### src/rtl/norm_shift_pipe.sv
// Two-stage valid/ready fraction shifter: left shift, right shift with sticky,
// leading-zero normalise or pass-through. Stage 1 captures operands and lz count.
module norm_shift_pipe #(
  parameter int WIDTH   = 18,
  parameter int SHIFT_W = 8
) (
  input  logic               clk,
  input  logic               rst_n,
  input  logic               in_valid,
  output logic               in_ready,
  input  logic [WIDTH-1:0]   in_frac,
  input  logic [SHIFT_W-1:0] in_shift,
  input  logic [1:0]         in_mode,
  output logic               out_valid,
  input  logic               out_ready,
  output logic [WIDTH-1:0]   out_frac,
  output logic [SHIFT_W-1:0] out_amount,
  output logic               out_sticky,
  output logic               out_ovf,
  output logic               out_zero
);

  typedef enum logic [1:0] {
    MODE_LEFT  = 2'b00,
    MODE_RIGHT = 2'b01,
    MODE_NORM  = 2'b10,
    MODE_PASS  = 2'b11
  } mode_e;

  localparam logic [SHIFT_W-1:0] WIDTH_AMT = SHIFT_W'(WIDTH);

  logic               adv1, adv2;

  logic               s1_valid_q, s1_valid_d;
  logic [WIDTH-1:0]   s1_frac_q, s1_frac_d;
  logic [SHIFT_W-1:0] s1_shift_q, s1_shift_d;
  mode_e              s1_mode_q, s1_mode_d;
  logic [SHIFT_W-1:0] s1_lz_q, s1_lz_d;
  logic [SHIFT_W-1:0] in_lz;

  logic               s2_valid_q, s2_valid_d;
  logic [WIDTH-1:0]   frac_q, frac_d;
  logic [SHIFT_W-1:0] amount_q, amount_d;
  logic               sticky_q, sticky_d;
  logic               ovf_q, ovf_d;
  logic               zero_q, zero_d;

  logic [2*WIDTH-1:0] left_wide, right_wide;
  logic               shift_big;
  logic [WIDTH-1:0]   res_frac;
  logic [SHIFT_W-1:0] res_amount;
  logic               res_sticky, res_ovf;

  assign adv2     = !s2_valid_q || out_ready;
  assign adv1     = !s1_valid_q || adv2;
  assign in_ready = adv1;

  // Highest set bit wins because the scan runs upward from the LSB.
  always_comb begin
    in_lz = WIDTH_AMT;
    for (int unsigned i = 0; i < WIDTH; i++) begin
      if (in_frac[i]) in_lz = SHIFT_W'(WIDTH - 1 - i);
    end
  end

  always_comb begin
    s1_valid_d = s1_valid_q;
    s1_frac_d  = s1_frac_q;
    s1_shift_d = s1_shift_q;
    s1_mode_d  = s1_mode_q;
    s1_lz_d    = s1_lz_q;
    if (adv1) begin
      s1_valid_d = in_valid;
      if (in_valid) begin
        s1_frac_d  = in_frac;
        s1_shift_d = in_shift;
        s1_mode_d  = mode_e'(in_mode);
        s1_lz_d    = in_lz;
      end
    end
  end

  // Double-width shifts keep the bits that fall off for ovf/sticky detection.
  always_comb begin
    shift_big  = s1_shift_q >= WIDTH_AMT;
    left_wide  = {{WIDTH{1'b0}}, s1_frac_q} << s1_shift_q;
    right_wide = {s1_frac_q, {WIDTH{1'b0}}} >> s1_shift_q;
    res_frac   = '0;
    res_amount = '0;
    res_sticky = 1'b0;
    res_ovf    = 1'b0;
    case (s1_mode_q)
      MODE_LEFT: begin
        res_amount = s1_shift_q;
        if (shift_big) begin
          res_ovf = |s1_frac_q;
        end else begin
          res_frac = left_wide[WIDTH-1:0];
          res_ovf  = |left_wide[2*WIDTH-1:WIDTH];
        end
      end
      MODE_RIGHT: begin
        res_amount = s1_shift_q;
        if (shift_big) begin
          res_sticky = |s1_frac_q;
        end else begin
          res_frac   = right_wide[2*WIDTH-1:WIDTH];
          res_sticky = |right_wide[WIDTH-1:0];
        end
      end
      MODE_NORM: begin
        res_amount = s1_lz_q;
        res_frac   = s1_frac_q << s1_lz_q;
      end
      default: begin
        res_frac = s1_frac_q;
      end
    endcase
  end

  always_comb begin
    s2_valid_d = s2_valid_q;
    frac_d     = frac_q;
    amount_d   = amount_q;
    sticky_d   = sticky_q;
    ovf_d      = ovf_q;
    zero_d     = zero_q;
    if (adv2) begin
      s2_valid_d = s1_valid_q;
      if (s1_valid_q) begin
        frac_d   = res_frac;
        amount_d = res_amount;
        sticky_d = res_sticky;
        ovf_d    = res_ovf;
        zero_d   = ~|res_frac;
      end
    end
  end

  always_ff @(posedge clk or negedge rst_n) begin
    if (!rst_n) begin
      s1_valid_q <= 1'b0;
      s1_frac_q  <= '0;
      s1_shift_q <= '0;
      s1_mode_q  <= MODE_LEFT;
      s1_lz_q    <= '0;
      s2_valid_q <= 1'b0;
      frac_q     <= '0;
      amount_q   <= '0;
      sticky_q   <= 1'b0;
      ovf_q      <= 1'b0;
      zero_q     <= 1'b0;
    end else begin
      s1_valid_q <= s1_valid_d;
      s1_frac_q  <= s1_frac_d;
      s1_shift_q <= s1_shift_d;
      s1_mode_q  <= s1_mode_d;
      s1_lz_q    <= s1_lz_d;
      s2_valid_q <= s2_valid_d;
      frac_q     <= frac_d;
      amount_q   <= amount_d;
      sticky_q   <= sticky_d;
      ovf_q      <= ovf_d;
      zero_q     <= zero_d;
    end
  end

  assign out_valid  = s2_valid_q;
  assign out_frac   = frac_q;
  assign out_amount = amount_q;
  assign out_sticky = sticky_q;
  assign out_ovf    = ovf_q;
  assign out_zero   = zero_q;

endmodule

### config.mk
export PLATFORM = asap7
export DESIGN_NAME = norm_shift_pipe
export DESIGN_NICKNAME = d
export VERILOG_FILES = /design/src/rtl/norm_shift_pipe.sv
export SDC_FILE = /design/constraint.sdc
export NUM_CORES = 1
export LEC_CHECK = 0
export BUFFER_PORTS_ARGS = -buffer_cell BUFx2_ASAP7_75t_R
export CAP_MARGIN = 10
export CORE_MARGIN = 1.2
export CORE_UTILIZATION = 65
export CORNER = BC
export CTS_CLUSTER_DIAMETER = 40
export DETAILED_ROUTE_END_ITERATION = 10
export GPL_TIMING_DRIVEN = 0
export PLACE_DENSITY = 0.95
export SYNTH_ARGS = -nofsm -noshare
export SYNTH_HDL_FRONTEND = slang
export SYNTH_SLANG_ARGS = --single-unit
### constraint.sdc
# times in ps, capacitances in fF
create_clock -name clk -period 420 [get_ports clk]
set_input_delay 0 -clock clk [delete_from_list [all_inputs] [get_ports clk]]
set_output_delay 0 -clock clk [all_outputs]
set_load 5 [all_outputs]
==> results of run 1 <==
==> path summary, 6_finish.rpt <==
check                               from             to  slack, ps  cells past startpoint
hold reg to reg            out_amount[6]  out_amount[6]         38                      1
max in group asynchronous          rst_n  s1_frac_q[15]        373                      2
setup / recovery           s1_shift_q[7]       out_zero        107                      9
setup reg to reg           s1_shift_q[7]       out_zero        107                      9
hold / removal               in_frac[11]  s1_frac_q[11]          4                      5
min in group asynchronous          rst_n  out_amount[5]          5                      2
==> power by group through the flow <==
stage	sequential [µW]	combinational (µW)	clock (µW)
CTS	277	769	194
global route	280	807	202
finish	278	798	196
floorplan	274	617	0
detailed placement	281	744	0
global placement	280	738	0
==> sequential cells by signal, indices dropped and copies added, names as in the netlist, 2 cells and up <==
name        flops
s1_mode_q       2
s1_shift_q      8
s1_frac_q      18
out_frac       18
s1_lz_q         5
out_amount      8
==> layer usage <==
metal  up-vias  part of all wire (%)
M7           -                     0
M6           0                  0.72
M5          26                   6.9
M4         300                    21
M3        1613                    48
M2        5176                    23
M1        3556                     -
==> layout make-up <==
cell class	count	share of cell area (%)
multi-input cells	630	55.98
clock buffers	15	1.630
flip-flops and latches	64	20.55
clock inverters	1	0.06176
repair buffers	158	9.758
inverters	78	2.903
plain buffers	69	4.521
well taps	90	2.223
tie cells	64	2.372
==> cell usage in the layout (no fill, tap or decap), drive strengths merged <==
| cell type | instances |
|---|---|
| BUF | 242 |
| INV | 79 |
| OA21 | 72 |
| NAND2 | 69 |
| AO21 | 66 |
| DFFASRHQN | 64 |
| TIEHI | 64 |
| AND2 | 63 |
| OA211 | 58 |
| AND3 | 50 |
| AO32 | 38 |
| OR3 | 36 |
| AO221 | 29 |
| AO22 | 23 |
| NOR2 | 20 |
| OR4 | 16 |
| AOI21 | 16 |
| OAI21 | 11 |
| AND4 | 11 |
| AOI211 | 10 |
| OR2 | 10 |
| OR5 | 5 |
| AOI221 | 4 |
| AND5 | 4 |
| AOI22 | 3 |
| OAI22 | 3 |
| OA222 | 3 |
| OA22 | 3 |
| NOR3 | 2 |
| AO222 | 2 |
| OA33 | 1 |
| OA31 | 1 |
| AO211 | 1 |
==> per-stage QoR <==
| stage | setup slack (ps) | hold WS, ps | cell area (µm²) |
|---|---|---|---|
| 6_report | 107.3 | 4.190 | 118.0 |
| 5_1_grt | 107.8 | 2.397 | 118.0 |
| 4_1_cts | 116.3 | 0.4591 | 118.0 |
| 3_5_place_dp | 120.5 | 11.67 | 109.0 |
| 3_3_place_gp | 121.9 | 10.57 | 109.0 |
| 2_1_floorplan | 144.2 | -16.90 | 101.9 |
==> synthesized netlist by cell type, drive strengths merged <==
library cell,n
INV,78
OA21,72
BUF,69
NAND2,69
AO21,66
DFFASRHQN,64
AND2,63
OA211,58
AND3,50
AO32,38
OR3,36
AO221,29
AO22,23
NOR2,20
AOI21,16
OR4,16
AND4,11
OAI21,11
AOI211,10
OR2,10
OR5,5
AND5,4
AOI221,4
AOI22,3
OA222,3
OA22,3
OAI22,3
AO222,2
NOR3,2
AO211,1
OA31,1
OA33,1
TIEHI,1
==> cell families after synthesis <==
family,Yosys count
and+or+nand+nor,286
other,1
buffers and inverters,147
AOI/OAI and AO/OA,344
DFF,64
==> worst max-delay path: stages (launching register included) <==
cell and delay (ps):
DFFASRHQNx1 64, BUFx2 33, OA211x2 31, AO32x1 30, AO22x1 25, AOI221x1 18
OA211x2 27, AND4x1 21, AND5x1 28, AO32x1 18
==> what timing repair did <==
item,in CTS,in global routing
hold buffers,97,0
gates resized for setup,0,0
setup buffers,0,0
hold endpoints to repair,68,0
==> out/qor.yml, run 1 <==
status: "complete, no violations"
cp-end-kind: "flop"
drt-total-wl_um: 3335
switchingPower_uw: 565.3
grt_pass1_vias: 9244
dr.pass1.iters: 5
crit_arrival_ps: 346
final_layout_size_suffix_gt1_share_pct: 42.82
swShare_pct: 44.44
post-synth-top-area-fraction_pct: 24.47
use_m3_pct: 38.72
grt-busiest-layer: "M3"
seq_area_frac_synth_pct: 24.47
die_height_um: 14.75
pwr-share-comb_pct: 62.7
setup_violations: 0
cts_tree: "done"
slew_headroom_pct: 35.20
cts_buffers: 9
die_area_um2: 217.6
worstHoldPathType: "in2reg"
m4_length_um: 709
final_cells: 1169
crit_fanout: 10
fmax_mhz: 3198
startpoint_type: "flop"
synth_cells: 842
io_pins: 63
yosysUniqueCellTypes: 39
synthAdderAreaFrac_pct: 0
synth_area_leaders: "DFFASRHQNx1, OA21x2, OA211x2, AO21x1, NAND2x1"
wl_per_cell_um: 2.853
synth_compound_area_share_pct: 40.43
synth_xor_area_share_pct: 0
portBuffers: 61
post-route-util_pct: 79.26
area_growth_pct: 19.06
clock_path_buffers: 2
grtUsagem2_pct: 35.19
fin_crit_sh_pct: 74.45
dp_hpwl_um: 2351
drc: 0
avgSynthCellArea_um2: 0.1177
rsz0062_at_grt: "false"
dp.cells: 1056
clockPowerShare_pct: 15.4
vdd_drop_max_v: 0.002750
die_x_um: 14.75
clock-sinks: 64
register_area_um2: 24.26
initial_core_util_pct: 66.57
fill_cells: 658
cap_violations: 0
pwr_density_cell_nw_per_um2: 10780
synth_comb_area_leader: "compound AO/OA/AOI/OAI gates"
yosys.area.top_type: "DFFASRHQNx1"
grt_pass1_wl_um: 4920
routed_via_density: 9.128
wl_m3_um: 1608
path_class: "reg2reg"
multi_input_area_um2: 66.08
gp_congestion: 0.7268
diodes: 0
synth-simple-area-share_pct: 26.22
insertion_delay_ps: 49
tightest_slew_ps: 207.4
ys_seq_elements: 64
htree_levels: 3
drt_iter0_markers: 451
fin_crit_ps: 312.7
slew_viol_final: 0
seq_power_share_pct: 21.9
worstPathRequired_ps: 453
leakage_uw: 0.06421
fin_nets: 1106
gr-usage-m4_pct: 7.937
p_total_uw: 1272
gr-total-overflow: 0
grt_usage_pct: 18.33
skew_ps: 3.962
vias: 10671
clk_pin_slew_worst_paths_ps: 15
rows: 45
ant_nets: 0
synth_area_um2: 99.14
m2_length_um: 762
intPower_uw: 706.7
final_hold_viol_count: 0
grt_max_degree: 65
coreArea_um2: 148.9
cts_root_buf: "BUFx4"
final.setup.tns_ps: 0
yosys_warnings: 1
Note: power is estimated with default switching activity, not from simulation.
==> run 2: changes to the inputs <==
Settings changed: CORE_UTILIZATION 65 to 62, PLACE_DENSITY 0.95 to 0.93.
Clock period 420 ps to 290 ps, I/O delays scaled along.
==> run 2 against run 1 <==
The run now ends with hold timing, setup timing unresolved. Highest routed layer is now M7. Clock skew down 0.31 ps. Total power increased by 46%. Worst setup slack got worse by 110 ps. Critical endpoint unchanged.
==> out/qor.yml, run 2 (synthesized netlist as in run 1, its figures left out) <==
status: "finished, violations left"
violations: "hold timing, setup timing"
fin_ws_ps: -5.264  # -112.6 ps
dr.pass1.iters: 4  # -1
m2_length_um: 811  # +6.4%
insertion_delay_ps: 49  # about the same
portBuffers: 61  # unchanged
rows: 46  # +2.2%
vdd_drop_max_v: 0.003704  # +35%
final_layout_size_suffix_gt1_share_pct: 45.12  # +2.3 points
final.setup.tns_ps: -7.390  # -7.390 ps
timing.hold.ws_ps: -5.515  # -9.706 ps
fin_crit_sh_pct: 101.8  # +27 points
skew_ps: 3.651  # -0.3107 ps
gr-total-overflow: 0  # unchanged
io_pins: 63  # unchanged
coreArea_um2: 156.3  # +4.9%
grt_pass1_wl_um: 4871  # -1.0%
dp_hpwl_um: 2356  # +0.24%
m4_length_um: 679  # -4.2%
die_area_um2: 226.4  # +4.0%
worstPathRequired_ps: 324  # -129 ps
cts_root_buf: "BUFx4"
initial_core_util_pct: 63.44  # -3.1 points
grt_pass1_vias: 9130  # -1.2%
vias: 10645  # -0.24%
worstHoldPathType: "in2async"
ant_nets: 0  # unchanged
fmax_mhz: 3387  # +5.9%
wl_m3_um: 1626  # +1.1%
wl_per_cell_um: 2.789  # -2.2%
slew_headroom_pct: 26.34  # -8.9 points
diodes: 0  # unchanged
cap_violations: 0  # unchanged
path_class: "reg2reg"
crit_fanout: 8  # -2
layout_commonest_cell: "BUFx2"
setup_violations: 2  # +2
cp-end-kind: "flop"
startpoint_type: "flop"
leakage_uw: 0.06691  # +4.2%
fill_cells: 697  # +5.9%
drt-total-wl_um: 3341  # +0.18%
design_area_um2: 120.8  # +2.3%
crit_arrival_ps: 329  # -17 ps
cts_buffers: 9  # unchanged
routed_via_density: 8.886  # -2.7%
drc: 0  # unchanged
fin_nets: 1133  # +2.4%
die_x_um: 15.05  # +2.0%
grt_max_degree: 65  # unchanged
grt_usage_pct: 17.13  # -1.2 points
fin_crit_ps: 295.3  # -17.42 ps
tightest_slew_ps: 235.7  # +28.35 ps
clock_path_buffers: 2  # unchanged
final_hold_viol_count: 3  # +3
dpl_cell_area_um2: 109.0  # about the same
slew_viol_final: 0  # unchanged
clock-sinks: 64  # unchanged
die_height_um: 15.05  # +2.0%
area_growth_pct: 21.79
pwr_density_cell_nw_per_um2: 15370  # +43%
rsz0062_at_grt: "true"
htree_levels: 3  # unchanged
drt_iter0_markers: 415  # -8.0%
cts_tree: "done"
clk_pin_slew_worst_paths_ps: 16  # about the same
final_cell_mix: "BUFx2, INVx1, OA21x2"
gp_congestion: 0.7262  # about the same
==> run 2: cell count changes in the layout (fill, tap and decap cells not counted), sizes merged <==
cell | previous run | this run
INV | 79 | 80
BUF | 242 | 268
==> run 2: area by class of cell <==
| cell class | instances | area [µm²] | share of cell area (%) |
|---|---|---|---|
| buffer | 69 | 5.555 | 4.600 |
| timing repair buffer | 185 | 14.01 | 11.60 |
| multi-input combinational | 630 | 66.27 | 54.88 |
| sequential | 64 | 24.26 | 20.09 |
| inverter | 78 | 3.485 | 2.886 |
| tie | 64 | 2.799 | 2.318 |
| clock buffer | 14 | 1.545 | 1.280 |
| tap | 92 | 2.683 | 2.222 |
| clock inverter | 2 | 0.1458 | 0.1207 |
==> run 2: final timing paths <==
kind | depth (start not counted) | startpoint | slack (ps) | endpoint
setup / recovery | 11 | s1_shift_q[0] | -5 | out_zero
hold / removal | 2 | rst_n | -6 | out_amount[6]
setup reg to reg | 11 | s1_shift_q[0] | -5 | out_zero
hold reg to reg | 1 | out_amount[7] | 39 | out_amount[7]
max in group asynchronous | 2 | rst_n | 234 | s1_frac_q[5]
min in group clk | 6 | in_frac[7] | 3 | s1_lz_q[2]
==> run 2: critical path: stages, from the launching register on <==
cell         delay [ps]
DFFASRHQNx1          44
BUFx6f               18
BUFx3                14
NAND2x1              11
OA211x2              34
AO221x1              29
OR2x2                19
OA211x2              29
OA22x2               23
NOR2x1                9
AND5x1               29
AO32x1               18
==> run 2: through the flow <==
| step | worst slack, ps | power (µW) | instances | util (%) | hold WS [ps] |
|---|---|---|---|---|---|
| 4_1_cts | 0.2975 | 1780 | 1184 | 76.18 | 0.2317 |
| 3_3_place_gp | -9.124 | 1476 | 1058 | 69.77 | 10.53 |
| 6_report | -5.264 | 1855 | 1198 | 77.27 | -5.515 |
| 2_1_floorplan | 14.19 | 1291 | 905 | - | -16.90 |
| 5_1_grt | -2.587 | 1885 | 1198 | 77.27 | 1.110 |
| 3_5_place_dp | -10.98 | 1486 | 1058 | 69.77 | 10.77 |
==> run 2: where the power goes <==
part	internal, µW	switching (µW)	leakage (µW)
combinational	551	661	0.0583
sequential	347	49.9	0.00735
clock	129	118	0.00129
total	1030	828	0.0669
==> run 2: timing repair <==
action                                  in CTS  in global routing
hold buffers                                96                  0
resized for setup                            3                 21
cloned                                       0                  1
hold endpoints to repair                    69                  0
setup buffers                               14                 13
pin swaps                                    7                 12
endpoints found under the setup margin       2                  3
==> run 2: metal layers <==
metal  GRT usage [%]  part of all wire (%)
M3             35.77                    49
M2             33.67                    24
M6                 0                  0.45
M5             6.578                   6.2
M7            0.1509                 0.060
M4             7.436                    20
==> run 3: changes to the inputs <==
Settings changed: GPL_TIMING_DRIVEN 0 to default.
==> run 3 against run 2 <==
Hold slack improved by 4.6 ps. Total power fell by 0.32%. Worst setup slack got worse by 2.9 ps. The run still ends with hold timing, setup timing unresolved.
==> out/qor.yml, run 3 (synthesized netlist as in run 1, its figures left out) <==
clock-sinks: 64  # unchanged
fin_ws_ps: -8.191  # -2.927 ps
post-route-util_pct: 76.95  # -0.32 points
diodes: 0  # unchanged
clock_path_buffers: 2  # unchanged
crit_arrival_ps: 333  # +4 ps
violations: "hold timing, setup timing"
setup_violations: 2  # unchanged
insertion_delay_ps: 51  # +2 ps
cts_buffers: 9  # unchanged
p_total_uw: 1850  # -0.32%
die_area_um2: 226.4  # unchanged
htree_levels: 3  # unchanged
wl_per_cell_um: 2.711  # -2.8%
final_layout_size_suffix_gt1_share_pct: 43.37  # -1.7 points
rsz0062_at_grt: "true"
drc: 0  # unchanged
grt_usage_pct: 16.59  # -0.54 points
gr-total-overflow: 0  # unchanged
io_pins: 63  # unchanged
slew_viol_final: 0  # unchanged
fin_crit_sh_pct: 102.8  # +1.0 points
coreArea_um2: 156.3  # unchanged
vdd_drop_max_v: 0.003644  # -1.6%
grt_pass1_vias: 9069  # -0.67%
rr_startpoint: "s1_shift_q[7]"
slew_headroom_pct: 29.72  # +3.4 points
fin_crit_ps: 298.2  # +2.927 ps
cp-end-kind: "flop"
startpoint_type: "flop"
dr.pass1.iters: 4  # unchanged
layout_commonest_cell: "BUFx2"
final_cell_mix: "BUFx2, INVx1, OA21x2"
pwr_density_cell_nw_per_um2: 15380  # about the same
leakage_uw: 0.06747  # +0.84%
initial_core_util_pct: 63.44  # unchanged
r2r_slack_ps: -8  # -3 ps
portBuffers: 62  # +1.6%
vias: 10544  # -0.95%
cap_violations: 0  # unchanged
drt-total-wl_um: 3193  # -4.4%
worstHoldPathType: "in2async"
gp_congestion: 0.7489  # +3.1%
timing.hold.ws_ps: -0.8656  # +4.650 ps
final_hold_viol_count: 1  # -2
rows: 46  # unchanged
grt_max_degree: 65  # unchanged
fmax_mhz: 3354  # -0.98%
ant_nets: 0  # unchanged
crit_fanout: 42  # +34
cts_tree: "done"
clk_pin_slew_worst_paths_ps: 18  # +2 ps
r2r-end: "out_zero"
status: "finished, violations left"
die_x_um: 15.05  # unchanged
drt_iter0_markers: 468  # +13%
dp_hpwl_um: 2214  # -6.0%
cts_root_buf: "BUFx4"
area_growth_pct: 21.29
dp_slack_ps: -0.3716  # +10.61 ps
worstPathRequired_ps: 325  # about the same
fin_nets: 1113  # -1.8%
ff2ff_path_depth: 9  # -2
grt_pass1_wl_um: 4741  # -2.7%
skew_ps: 4.495  # +0.8437 ps
routed_via_density: 8.951  # +0.73%
path_class: "reg2reg"
die_height_um: 15.05  # unchanged
tightest_slew_ps: 224.9  # -10.82 ps
==> run 3: cell count changes in the layout (fill, tap and decap cells not counted), moves of 2 or more <==
| cell | previous run | this run |
|---|---|---|
| BUFx2 | 217 | 151 |
| INVx5 | 0 | 2 |
| BUFx3 | 33 | 68 |
| INVx2 | 5 | 1 |
| BUFx10 | 0 | 2 |
| BUFx6f | 4 | 9 |
| INVx1 | 73 | 77 |
==> run 3: where the power goes <==
group / switching (µW) / internal [µW] / leakage (µW) / total, µW
logic: 653 / 559 / 0.0588 / 1210
clock network: 138 / 110 / 0.00129 / 248
registers: 43.0 / 346 / 0.00735 / 389
total: 835 / 1010 / 0.0675 / 1850
==> run 3: worst max path at each step <==
stage / slack, ps / start / to
2_1_floorplan: 14 / s1_lz_q[1] / out_zero
3_3_place_gp: 4 / s1_shift_q[0] / out_zero
3_5_place_dp: -0.4 / s1_shift_q[0] / out_zero
4_1_cts: 0.1 / s1_shift_q[0] / out_zero
5_1_grt: -6 / s1_shift_q[0] / out_zero
6_report: -8 / s1_shift_q[7] / out_zero
==> run 3: repair_timing <==
item | CTS | global route
hold buffers | 89 | 0
resized for setup | 3 | 4
endpoints found under the setup margin | 1 | 3
endpoints found under the hold margin | 71 | 0
gates cloned | 2 | 0
pin swaps | 1 | 8
setup buffers | 1 | 7
==> run 3: stage by stage <==
step	cell area, µm²	TNS (ps)	std cells
final	120.3	-14.00	1178
after global routing	120.3	-10.95	1178
after CTS	119.5	0	1171
after detailed placement	110.9	-0.3716	1063
after global placement	110.9	0	1063
after floorplan	101.9	0	905
==> run 3: final cells by class <==
class / instances / area (µm²)
Tap cell: 92 / 2.683
Clock buffer: 10 / 1.152
Tie cell: 64 / 2.799
Multi-Input combinational cell: 630 / 66.15
Timing Repair Buffer: 234 / 19.27
Inverter: 78 / 3.426
Sequential cell: 64 / 24.26
Fill cell: 673 / 36.01
Clock inverter: 6 / 0.5103
==> run 3: worst max-delay path, stage by stage, from the launching register on <==
cell	delay (ps)
DFFASRHQNx1	44
BUFx6f	20
OA211x2	46
AO32x1	33
OA21x2	25
AO21x1	20
AOI221x1	15
AND2x2	18
AND5x1	29
AO32x1	18
==> run 3: routing by layer <==
metal / track usage [%] / share of wire, % / wire length (µm)
M2: 32.22 / 25 / 788
M3: 35.16 / 50 / 1590
M4: 6.431 / 18 / 585
M5: 6.993 / 6.8 / 218
M6: 0 / 0.28 / 9
M7: 0 / 0.031 / 1
